**config.mk**
```make
export PLATFORM = ihp-sg13g2
export DESIGN_NAME = serial_add_ctrl
export DESIGN_NICKNAME = d
export VERILOG_FILES = /design/src/rtl/serial_add_pkg.sv /design/src/rtl/serial_add_ctrl.sv
export SDC_FILE = /design/constraint.sdc
export NUM_CORES = 1
export LEC_CHECK = 0
export BUFFER_PORTS_ARGS = -buffer_cell sg13g2_buf_2
export CORE_ASPECT_RATIO = 1.5
export CORE_UTILIZATION = 49
export CTS_BUF_LIST = sg13g2_buf_16
export DETAILED_ROUTE_END_ITERATION = 10
export HOLD_SLACK_MARGIN = 0.03
export PLACE_DENSITY = 0.78
export RECOVER_POWER = 25
export REMOVE_ABC_BUFFERS = 1
export SLEW_MARGIN = 0
export SYNTH_ARGS = -nofsm -noshare
export SYNTH_HDL_FRONTEND = slang
export SYNTH_SLANG_ARGS = --single-unit
```
**constraint.sdc**
```tcl
create_clock -name clk -period 1.05 [get_ports clk]
set_input_delay 0.105 -clock clk [delete_from_list [all_inputs] [get_ports clk]]
set_output_delay 0.105 -clock clk [all_outputs]
set_load 0.005 [all_outputs]
```
**src/rtl/serial_add_pkg.sv**
```systemverilog
// Shared definitions for the bit-serial adder controller.
//   state_t    : controller FSM encoding (IDLE / RUN / DONE)
//   bit_cycles : length of one bit window for a given adder settle latency
//   BIT_CYC    : bit window length for the default adder latency
package serial_add_pkg;

  typedef enum logic [1:0] {
    IDLE = 2'd0,
    RUN  = 2'd1,
    DONE = 2'd2
  } state_t;

  // One window per bit: FA_LAT edges to settle plus the sampling edge.
  function automatic int bit_cycles(input int fa_lat);
    return fa_lat + 1;
  endfunction

  localparam int FA_LAT_DEFAULT = 3;
  localparam int BIT_CYC        = bit_cycles(FA_LAT_DEFAULT);

endpackage

```
**src/rtl/serial_add_ctrl.sv**
```systemverilog
// Bit-serial sequencer driving one shared synchronous full adder (sync_FA,
// instantiated in the parent) to perform a W-bit addition, LSB first.
// Ports:
//   clk, rst_n                   clock, async active-low reset
//   in_valid/in_ready            operand handshake (ready only in IDLE)
//   in_a, in_b, in_cin           operands and carry-in
//   fa_a, fa_b, fa_cin           adder inputs, held for a whole bit window
//   fa_sum, fa_cout              adder outputs, sampled at end of window
//   out_valid/out_ready          result handshake (valid only in DONE)
//   out_sum, out_cout            W-bit sum and final carry
module serial_add_ctrl
  import serial_add_pkg::*;
#(
  parameter int W      = 8,
  parameter int FA_LAT = 3
) (
  input  logic         clk,
  input  logic         rst_n,
  input  logic         in_valid,
  output logic         in_ready,
  input  logic [W-1:0] in_a,
  input  logic [W-1:0] in_b,
  input  logic         in_cin,
  output logic         fa_a,
  output logic         fa_b,
  output logic         fa_cin,
  input  logic         fa_sum,
  input  logic         fa_cout,
  output logic         out_valid,
  input  logic         out_ready,
  output logic [W-1:0] out_sum,
  output logic         out_cout
);

  localparam int WIN_CYC = bit_cycles(FA_LAT);
  localparam int KW      = $clog2(W);
  localparam int CW      = (WIN_CYC > 1) ? $clog2(WIN_CYC) : 1;

  localparam logic [KW-1:0] K_LAST = KW'(W - 1);
  localparam logic [CW-1:0] W_END  = CW'(FA_LAT);

  state_t state, state_nxt;

  logic [KW-1:0] k;        // bit index
  logic [CW-1:0] w;        // cycle within current bit window
  logic [W-1:0]  a_reg;
  logic [W-1:0]  b_reg;
  logic [W-2:0]  sum_reg;  // bits 0..W-2; bit W-1 goes straight to out_sum
  logic          carry;

  logic accept;
  logic bit_end;
  logic last_bit;

  always_ff @(posedge clk or negedge rst_n) begin
    if (!rst_n) state <= IDLE;
    else        state <= state_nxt;
  end

  always_comb begin
    state_nxt = state;
    in_ready  = 1'b0;
    out_valid = 1'b0;
    fa_a      = 1'b0;
    fa_b      = 1'b0;
    fa_cin    = 1'b0;
    bit_end   = 1'b0;
    last_bit  = 1'b0;
    case (state)
      IDLE: begin
        in_ready = 1'b1;
        if (in_valid) state_nxt = RUN;
      end
      RUN: begin
        // Adder inputs come from registers that only move at a window
        // boundary, so they are stable for the full window.
        fa_a     = a_reg[k];
        fa_b     = b_reg[k];
        fa_cin   = carry;
        bit_end  = (w == W_END);
        last_bit = bit_end && (k == K_LAST);
        if (last_bit) state_nxt = DONE;
      end
      DONE: begin
        out_valid = 1'b1;
        if (out_ready) state_nxt = IDLE;
      end
      default: state_nxt = IDLE;
    endcase
    accept = in_ready && in_valid;
  end

  always_ff @(posedge clk or negedge rst_n) begin
    if (!rst_n) begin
      k        <= '0;
      w        <= '0;
      a_reg    <= '0;
      b_reg    <= '0;
      sum_reg  <= '0;
      carry    <= 1'b0;
      out_sum  <= '0;
      out_cout <= 1'b0;
    end else if (accept) begin
      a_reg <= in_a;
      b_reg <= in_b;
      carry <= in_cin;
      k     <= '0;
      w     <= '0;
    end else if (state == RUN) begin
      if (bit_end) begin
        w     <= '0;
        carry <= fa_cout;
        if (last_bit) begin
          out_sum  <= {fa_sum, sum_reg};
          out_cout <= fa_cout;
        end else begin
          sum_reg[k] <= fa_sum;
          k          <= k + 1'b1;
        end
      end else begin
        w <= w + 1'b1;
      end
    end
  end

endmodule
```
==> metrics.yaml, run 1 <==
end_kind: "output pin"
wl_per_cell_um: 26.05
fp.coreArea_mm2: 0.006510
ios: 37
die_w_um: 102.0
max-slew-margin-rel_pct: 91.12
tap_cells: 0
clockBufferDepth: 2
grt_antenna_before_repair: 0
drv_fanout: 0
htreeDepth: 3
setup_viol: 0
whs_path_depth: 2
ys_ff_latch: 40
start_kind: "flop"
postCtsHoldBufs: 0
clkTransAtPathRegs_ns: 0.02
antenna_cells: 0
post-dp-hpwl_um: 4156
drt-initial-drc-count: 73
synth.distinct_cells: 21
clockRootBuffer: "buf_16"
routabilityCongestion: 0.5063
max_freq_ghz: 0.9851
fin_hold_ws_ns: 0.1367
drtPass1Iterations: 4
vias: 1168
rsz0062_at_grt: "true"
critPathMaxFanout: 8
portBuffers: 36
grt_overflow: 0
cap_violations: 0
layout.nets: 224
power.leakage_nw: 183.6
placed_area_mm2: 0.003701
dieArea_mm2: 0.01381
row_count: 26
grt_pass1_wl_um: 8294
drv_slew: 0
first_global_vias: 1257
cts_buffers: 9
finalInstanceArea_mm2: 0.004144
area_growth_pct: 25.77
drtAntennaViolNets: 0
die_h_um: 135.4
drt_wl_total_um: 5183
required_ns: 0.94
period_needed_ns: 1.015
report.final.hold_viol_count: 0
reg2reg_depth: 5
layout.cells.non_filler: 199
start_util_pct: 50.61
worst_slew_pin_slew_ns: 0.2227
status: "finished, final reports clean"
arrival_ns: 0.91
cts_sinks: 40
power_density_mw_per_mm2: 1637
clk_latency_ns: 0.16
synth_warnings: 1
via_per_inst: 5.869
grt_start_max_net_pins: 9
dp_cells: 189
synth_area_mm2: 0.003295
cts_tree: "built"
syn_avg_cell_area_um2: 23.70
ir_worst_vdd_v: 0.008105
drive_above_1_share_pct: 29.65
gr-usage-all-layers_pct: 5.684
synthCells: 139
post-route-period-util_pct: 96.68
final_util_pct: 63.66
finalClockSkew_ns: 0.0008126
hold_path_class: "primary input to flop"
path_class: "flop to output pin"
synth_seq_area_share_pct: 59.47
drc: 0
-- cells by family after synthesis --
kind of cell           share of synthesized area [%]
muxes                                          23.13
DFF                                            59.47
and+or+nand+nor                                9.141
AOI/OAI and AO/OA                              4.014
buffers and inverters                          4.240
-- area by class of cell --
| class | count | area (um^2) |
|---|---|---|
| Timing Repair Buffer | 57 | 535.2 |
| Multi-Input combinational cell | 88 | 1207 |
| Clock buffer | 9 | 408.2 |
| Inverter | 5 | 27.22 |
| Sequential cell | 40 | 1967 |
| Fill cell | 308 | 2366 |
-- path summary, 6_finish.rpt --
path / startpoint / end / slack [ns]
setup reg to reg: state[1] / out_sum[1] / 0.08
min in group asynchronous: rst_n / k[2] / 0.27
hold reg to reg: sum_reg[0] / sum_reg[0] / 0.31
setup / recovery: k[0] / fa_b / 0.03
max in group asynchronous: rst_n / a_reg[5] / 0.49
hold / removal: in_a[6] / a_reg[6] / 0.14
-- critical path, cell delays in order, from the launching register on --
cell,delay (ns)
dfrbpq_2,0.20
buf_8,0.09
mux2_1,0.16
a22oi_1,0.12
a21oi_1,0.09
buf_2,0.09
-- through the flow --
step                setup WS (ns)  power, W  setup TNS [ns]
floorplan                 0.01785  0.004354               0
global placement          0.07038  0.004948               0
detailed placement        0.03143  0.005036               0
CTS                       0.01535  0.006791               0
global route             -0.01143  0.007094        -0.01720
finish                    0.03487  0.006784               0
-- routing by layer --
layer / wire, um / global-route usage, % / up-vias / share of wire, %
Metal4: 65 / 0 / 0 / 1.3
Metal1: - / - / 651 / -
Metal2: 3096 / 16.85 / 504 / 60
Metal5: 0 / 0 / - / 0
Metal3: 2021 / 7.414 / 13 / 39
-- power by group --
group	switching [W]	internal (W)	total, W
clock	0.000460	0.00124	0.00170
combinational	0.000665	0.00104	0.00170
sequential	0.000290	0.00309	0.00338
-- cells in the mapped netlist --
cell type	count	area, um^2
mux2_1	42	762.0
dfrbpq_1	40	1960
nor2_1	8	58.06
a22oi_1	5	54.24
inv_1	5	27.22
nand2b_1	5	45.36
a21oi_1	4	36.29
buf_8	4	94.35
nand3_1	4	36.29
nor3_1	4	36.29
o21ai_1	3	27.22
and2_1	2	18.14
and3_1	2	25.40
buf_2	2	18.14
nand2_1	2	14.52
nand3b_1	2	25.40
a221oi_1	1	14.52
nor2_2	1	10.89
nor2b_1	1	9.072
nor2b_2	1	12.70
or2_1	1	9.072
-- cells in the final DEF (no fill, tap or decap) --
cell type  synthesis  layout
o21ai_1            3       3
and2_1             2       2
buf_16             0       9
nor2b_1            1       1
buf_4              0       1
nor2_2             1       4
nand2b_1           5       5
nor2_1             8       5
mux2_1            42      42
a22oi_1            5       5
and3_1             2       1
buf_2              2      36
a21oi_1            4       4
nand2_1            2       2
nor2b_2            1       1
inv_1              5       5
and3_2             0       1
a221oi_1           1       1
nor3_1             4       4
buf_8              4       3
nand3_1            4       4
dfrbpq_2           0       4
nand3b_1           2       2
buf_1              0      17
or2_1              1       1
dfrbpq_1          40      36
-- repair_timing --
item | 4_1_cts | 5_1_grt
gates resized for setup | 3 | 7
pin swaps | 1 | 1
setup buffers | 0 | 1
setup endpoints to repair | 2 | 17
(Power assumes the default switching activity.)
==> run 2: changes to the inputs <==
--- a/config.mk
+++ b/config.mk
@@ -5,13 +5,14 @@
 export SDC_FILE = /design/constraint.sdc
 export NUM_CORES = 1
 export LEC_CHECK = 0
+export ABC_AREA = 1
 export BUFFER_PORTS_ARGS = -buffer_cell sg13g2_buf_2
 export CORE_ASPECT_RATIO = 1.5
 export CORE_UTILIZATION = 49
 export CTS_BUF_LIST = sg13g2_buf_16
 export DETAILED_ROUTE_END_ITERATION = 10
 export HOLD_SLACK_MARGIN = 0.03
-export PLACE_DENSITY = 0.78
+export PLACE_DENSITY = 0.77
 export RECOVER_POWER = 25
 export REMOVE_ABC_BUFFERS = 1
 export SLEW_MARGIN = 0
==> run 2 against run 1 <==
- the run now ends with setup timing unresolved
- utilization rose by 0.15 points
- die area rose by 1.0%
- routed wire length rose by 7.7%
- synthesized area rose by 1.4%
- global-route usage rose by 0.37 points
- sequential cell count did not move
- maximum frequency fell by 7.0%
- final cell count rose by 23%
- clock-buffer cell count did not move
- largest power group unchanged
==> metrics.yaml, run 2 <==
post-dp-hpwl_um: 4255  # +2.4%
arrival_ns: 0.99  # +0.08 ns
clkTransAtPathRegs_ns: 0.02  # about the same
first_global_vias: 1428  # +14%
synth_area_leaders: "dfrbpq_1, nand2_1, mux2_1"
internal_power_w: 0.004995  # -6.9%
power.leakage_nw: 178.4  # -2.9%
die_h_um: 136.2  # +0.53%
ir_worst_vdd_v: 0.01051  # +30%
critPathMaxFanout: 5  # -3
grt_pass1_wl_um: 8769  # +5.7%
status: "finished, violations left"
r2r-start: "state[0]"
ys_top_cells_by_count: "dfrbpq_1, nand2_1, o21ai_1"
die_w_um: 102.4  # +0.47%
routabilityCongestion: 0.4878  # -3.7%
setup_viol: 2  # +2
clkPwrFrac_pct: 26.3  # +1.2 points
synthCells: 182  # +31%
wl_metal4_um: 262  # +300%
grt_start_max_net_pins: 9  # unchanged
max-slew-margin-rel_pct: 90.25  # -0.87 points
via_per_inst: 5.718  # -2.6%
synth_seq_area_share_pct: 58.63  # -0.84 points
dieArea_mm2: 0.01395  # +1.0%
p_switching_w: 0.001456  # +2.9%
period_needed_ns: 1.091  # +0.07614 ns
report.final.hold_viol_count: 0  # unchanged
top_layer: "Metal4"
fin_setup_tns_ns: -0.06130  # -0.06130 ns
rsz0062_at_grt: "true"
route.metal3.wl_um: 2033  # +0.59%
cts_buffers: 9  # unchanged
drv_slew: 0  # unchanged
layout_common_cells: "buf_2, dfrbpq_1, nand2_1"
portBuffers: 36  # unchanged
cts_sinks: 40  # unchanged
sw_frac_of_total_pct: 22.57  # +1.7 points
htreeDepth: 3  # unchanged
fp.coreArea_mm2: 0.006557  # +0.72%
cap_violations: 0  # unchanged
drt_wl_total_um: 5581  # +7.7%
tap_cells: 0  # unchanged
drive_above_1_share_pct: 30.20  # +0.56 points
dp_cells: 230  # +22%
start_util_pct: 50.97  # +0.36 points
ios: 37  # unchanged
end_kind: "output pin"
post-route-period-util_pct: 103.9  # +7.3 points
power_density_mw_per_mm2: 1542  # -5.8%
yosysMostFrequentCell: "dfrbpq_1"
wl_per_cell_um: 22.78  # -13%
drv_fanout: 0  # unchanged
cts_tree: "built"
final_common_cell: "buf_2"
clk_latency_ns: 0.16  # about the same
drc: 0  # unchanged
synth_warnings: 1  # unchanged
worstSetupStartpoint: "k[1]"
max_freq_ghz: 0.9164  # -7.0%
antenna_cells: 0  # unchanged
drt-initial-drc-count: 152  # +110%
grt_overflow: 0  # unchanged
row_count: 26  # unchanged
area_growth_pct: 25.19
layout.nets: 270  # +21%
required_ns: 0.94  # about the same
worst_slew_pin_slew_ns: 0.2446  # +0.02188 ns
postLayoutSetupSlackWorst_ns: -0.04127  # -0.07614 ns
path_class: "flop to output pin"
hold_path_class: "primary input to flop"
synthFlopType: "dfrbpq_1"
synth_area_mm2: 0.003342  # +1.4%
hp-start: "in_b[3]"
synth.distinct_cells: 22  # +4.8%
finalClockSkew_ns: 0.002399  # +0.001586 ns
violations: "setup timing"
ys_ff_latch: 40  # unchanged
clockBufferDepth: 2  # unchanged
yosys.area.top_type: "dfrbpq_1"
fin_hold_ws_ns: 0.1219  # -0.01485 ns
drtPass1Iterations: 4  # unchanged
postCtsHoldBufs: 0  # unchanged
synth_top_area_share_pct: 58.63  # -0.84 points
gr-usage-all-layers_pct: 6.058  # +0.37 points
vias: 1401  # +20%
syn_avg_cell_area_um2: 18.36  # -23%
layout.cells.non_filler: 245  # +23%
start_kind: "flop"
clockRootBuffer: "buf_16"
seqPwrFrac_pct: 50.2  # +0.4 points
p_comb_share_pct: 23.5  # -1.6 points
drtAntennaViolNets: 0  # unchanged
grt_antenna_before_repair: 0  # unchanged
wl_metal2_um: 3286  # +6.1%
run 2: changes by cell type after synthesis, sizes merged, moves of 4 or more:
cell   previous run  this run
a21oi             4         9
nor2              9        15
nand3             4        10
a22oi             5         1
nand2             2        42
inv               5        17
o21ai             3        17
mux2             42        17
run 2: final timing paths:
path / depth (start not counted) / to / slack, ns
worst max-delay path: 8 / fa_b / -0.04
worst min register to register: 2 / out_sum[1] / 0.29
min in group asynchronous: 1 / state[1] / 0.27
worst min-delay path: 3 / b_reg[3] / 0.12
max in group asynchronous: 3 / b_reg[0] / 0.36
worst max register to register: 5 / a_reg[4] / 0.12
run 2: per-stage QoR:
| stage | total power, W | instance area (um^2) | setup WS (ns) | util, % |
|---|---|---|---|---|
| 6_report | 0.006452 | 4184 | -0.04127 | 63.81 |
| 5_1_grt | 0.006792 | 4184 | -0.1065 | 63.81 |
| 4_1_cts | 0.006480 | 4175 | -0.005632 | 63.67 |
| 3_5_place_dp | 0.004618 | 3698 | 0.08133 | 56.39 |
| 3_3_place_gp | 0.004578 | 3698 | 0.1018 | 56.39 |
| 2_1_floorplan | 0.004060 | 3219 | -0.07948 | - |
run 2: cell type report:
cell class                      instances  area, um^2
Clock buffer                            9       408.2
Fill cell                             335        2373
Inverter                               17       97.98
Multi-Input combinational cell        119        1196
Sequential cell                        40        1965
Timing Repair Buffer                   60       517.1
run 2: critical path, stage by stage (launching register included):
cell and delay (ns):
dfrbpq_2 0.20, inv_2 0.04, nor2_2 0.11, buf_1 0.11, nand2_2 0.05, o21ai_1 0.06
nand2_1 0.10, a21oi_2 0.08, buf_2 0.09
run 2: cell families (layout without fill, tap and decap cells):
group	count (synthesis)	after routing	synth area share, %
AND/OR/NAND/NOR	75	75	18.02
flip-flops	40	40	58.63
AO/OA/AOI/OAI	27	27	7.382
buffers and inverters	23	86	6.569
multiplexers	17	17	9.392
run 2: power by group through the flow:
stage               combinational (W)  sequential (W)  clock [W]
floorplan                    0.000876         0.00318          0
global placement              0.00135         0.00323          0
detailed placement            0.00137         0.00325          0
CTS                           0.00151         0.00324    0.00173
global route                  0.00171         0.00330    0.00178
finish                        0.00152         0.00324    0.00170
run 2: layer usage:
layer,GRT usage (%),vias to the layer above
Metal1,-,751
Metal2,18.16,603
Metal3,7.698,47
Metal4,0.1103,0
Metal5,0,-
run 2: timing repair:
action / CTS / global route
pin swaps: 9 / 4
endpoints found under the setup margin: 2 / 12
setup buffers: 6 / 1
resized for setup: 11 / 3
==> run 3: changes to the inputs <==
--- a/config.mk
+++ b/config.mk
@@ -8,11 +8,11 @@
 export ABC_AREA = 1
 export BUFFER_PORTS_ARGS = -buffer_cell sg13g2_buf_2
 export CORE_ASPECT_RATIO = 1.5
-export CORE_UTILIZATION = 49
-export CTS_BUF_LIST = sg13g2_buf_16
+export CORE_UTILIZATION = 51
+export CTS_BUF_LIST = sg13g2_buf_8
 export DETAILED_ROUTE_END_ITERATION = 10
 export HOLD_SLACK_MARGIN = 0.03
-export PLACE_DENSITY = 0.77
+export PLACE_DENSITY = 0.8
 export RECOVER_POWER = 25
 export REMOVE_ABC_BUFFERS = 1
 export SLEW_MARGIN = 0
==> run 3 against run 2 <==
- the flow now finishes without violations
- via count shrank 0.93%
- total power down 12%
- combinational power down 3%
- first-iteration DRC count fell by 25%
- clock-buffer cell count did not move
- non-clock buffer count up 1
- register-to-register slack worse by 0.04 ns
- hold slack worse by 0.0025 ns
- sequential cell count unchanged
- cell area is 5.1% lower
- routed wire length fell by 0.30%
- critical endpoint is now fa_a
==> metrics.yaml, run 3 (synthesized netlist as in run 2, its figures left out) <==
end_kind: "output pin"
hold_path_class: "primary input to flop"
clkPwrFrac_pct: 17.4  # -8.9 points
fp.coreArea_mm2: 0.006214  # -5.2%
drc: 0  # unchanged
top_layer: "Metal4"
antenna_cells: 0  # unchanged
drive_above_1_share_pct: 26.83  # -3.4 points
clockRootBuffer: "buf_8"
drtPass1Iterations: 4  # unchanged
seqPwrFrac_pct: 56.7  # +6.5 points
post-route-period-util_pct: 98.53  # -5.4 points
vias: 1388  # -0.93%
power_density_mw_per_mm2: 1435  # -6.9%
max_freq_ghz: 0.9665  # +5.5%
drt-initial-drc-count: 114  # -25%
die_h_um: 134.1  # -1.5%
finalClockSkew_ns: 0.001663  # -0.0007357 ns
internal_power_w: 0.004344  # -13%
drv_slew: 0  # unchanged
wl_per_cell_um: 22.62  # -0.71%
report.final.hold_viol_count: 0  # unchanged
arrival_ns: 0.93  # -0.06 ns
ir_worst_vdd_v: 0.01037  # -1.3%
start_kind: "flop"
via_per_inst: 5.642  # -1.3%
post-dp-hpwl_um: 4488  # +5.5%
gr-usage-all-layers_pct: 6.069  # +0.010 points
rsz0062_at_grt: "true"
portBuffers: 36  # unchanged
clkTransAtPathRegs_ns: 0.03  # about the same
htreeDepth: 3  # unchanged
layout.nets: 271  # +0.37%
route.metal3.wl_um: 2096  # +3.1%
worst_slew_pin_slew_ns: 0.2116  # -0.03299 ns
wl_metal4_um: 293  # +12%
dieArea_mm2: 0.01356  # -2.8%
clockBufferDepth: 2  # unchanged
critPathMaxFanout: 5  # unchanged
grt_pass1_wl_um: 8704  # -0.74%
first_global_vias: 1379  # -3.4%
final_util_pct: 63.88  # +0.076 points
grt_overflow: 0  # unchanged
row_count: 25  # -3.8%
period_needed_ns: 1.035  # -0.05666 ns
drv_fanout: 0  # unchanged
wl_metal2_um: 3174  # -3.4%
ios: 37  # unchanged
layout_common_cells: "nand2_1, dfrbpq_1, buf_2"
grt_start_max_net_pins: 9  # unchanged
cts_buffers: 9  # unchanged
clk_latency_ns: 0.17  # about the same
cts_tree: "built"
routabilityCongestion: 0.4991  # +2.3%
cap_violations: 0  # unchanged
placed_area_mm2: 0.003696  # about the same
finalInstanceArea_mm2: 0.003970  # -5.1%
area_growth_pct: 18.78
cts_sinks: 40  # unchanged
drtAntennaViolNets: 0  # unchanged
die_w_um: 101.1  # -1.3%
drt_wl_total_um: 5564  # -0.30%
status: "finished, final reports clean"
setup_viol: 0  # -2
n_fill_cell: 313  # -6.6%
start_util_pct: 53.78  # +2.8 points
required_ns: 0.94  # about the same
max-slew-margin-rel_pct: 91.56  # +1.3 points
p_switching_w: 0.001353  # -7.1%
tap_cells: 0  # unchanged
sw_frac_of_total_pct: 23.75  # +1.2 points
power.leakage_nw: 167.3  # -6.2%
path_class: "flop to output pin"
p_comb_share_pct: 25.9  # +2.4 points
grt_antenna_before_repair: 0  # unchanged
## run 3: final timing paths
path / start / endpoint / slack (ns) / depth (start not counted)
setup / recovery: k[0] / fa_a / 0.02 / 7
hold reg to reg: sum_reg[6] / sum_reg[6] / 0.29 / 2
hold / removal: in_b[5] / b_reg[5] / 0.12 / 3
min in group asynchronous: rst_n / k[2] / 0.25 / 1
max in group asynchronous: rst_n / out_cout / 0.43 / 3
setup reg to reg: k[2] / out_sum[4] / 0.08 / 6
## run 3: area by class of cell
class | count | area, um^2 | area share, %
Clock buffer | 9 | 212.3 | 5.347
Inverter | 17 | 99.79 | 2.514
Sequential cell | 40 | 1963 | 49.45
Timing Repair Buffer | 61 | 518.9 | 13.07
Multi-Input combinational cell | 119 | 1176 | 29.62
## run 3: per-stage QoR
step / hold slack [ns] / worst slack [ns] / power [W] / instances / setup TNS (ns)
global placement: 0.2771 / 0.03094 / 0.004568 / 230 / 0
detailed placement: 0.2836 / 0.02009 / 0.004635 / 230 / 0
finish: 0.1193 / 0.01539 / 0.005697 / 246 / 0
CTS: 0.1110 / 0.01182 / 0.005699 / 242 / 0
global route: 0.1105 / -0.06883 / 0.006010 / 246 / -0.1383
floorplan: 0.2020 / -0.07948 / 0.004060 / 176 / -0.6430
## run 3: what timing repair did
item	4_1_cts	5_1_grt
hold buffers	0	0
endpoints found under the setup margin	2	3
gates resized for setup	6	4
pin swaps	5	4
setup buffers	3	4
## run 3: per-layer routing
metal	vias to the layer above	track usage, %
Metal2	583	17.80
Metal4	0	0.1477
Metal3	43	7.927
Metal1	762	-
Metal5	-	0
## run 3: power by group through the flow
stage | logic (W) | clock network, W | registers (W)
finish | 0.00147 | 0.000990 | 0.00323
global route | 0.00165 | 0.00106 | 0.00329
CTS | 0.00145 | 0.00101 | 0.00324
detailed placement | 0.00139 | 0 | 0.00325
global placement | 0.00135 | 0 | 0.00322
floorplan | 0.000876 | 0 | 0.00318
## run 3: critical path: stages, from the launching register on
cell	delay [ns]
dfrbpq_2	0.22
buf_1	0.11
nand2_1	0.07
nand3_1	0.05
nand2_1	0.06
nor2_1	0.09
a21oi_2	0.08
buf_2	0.08
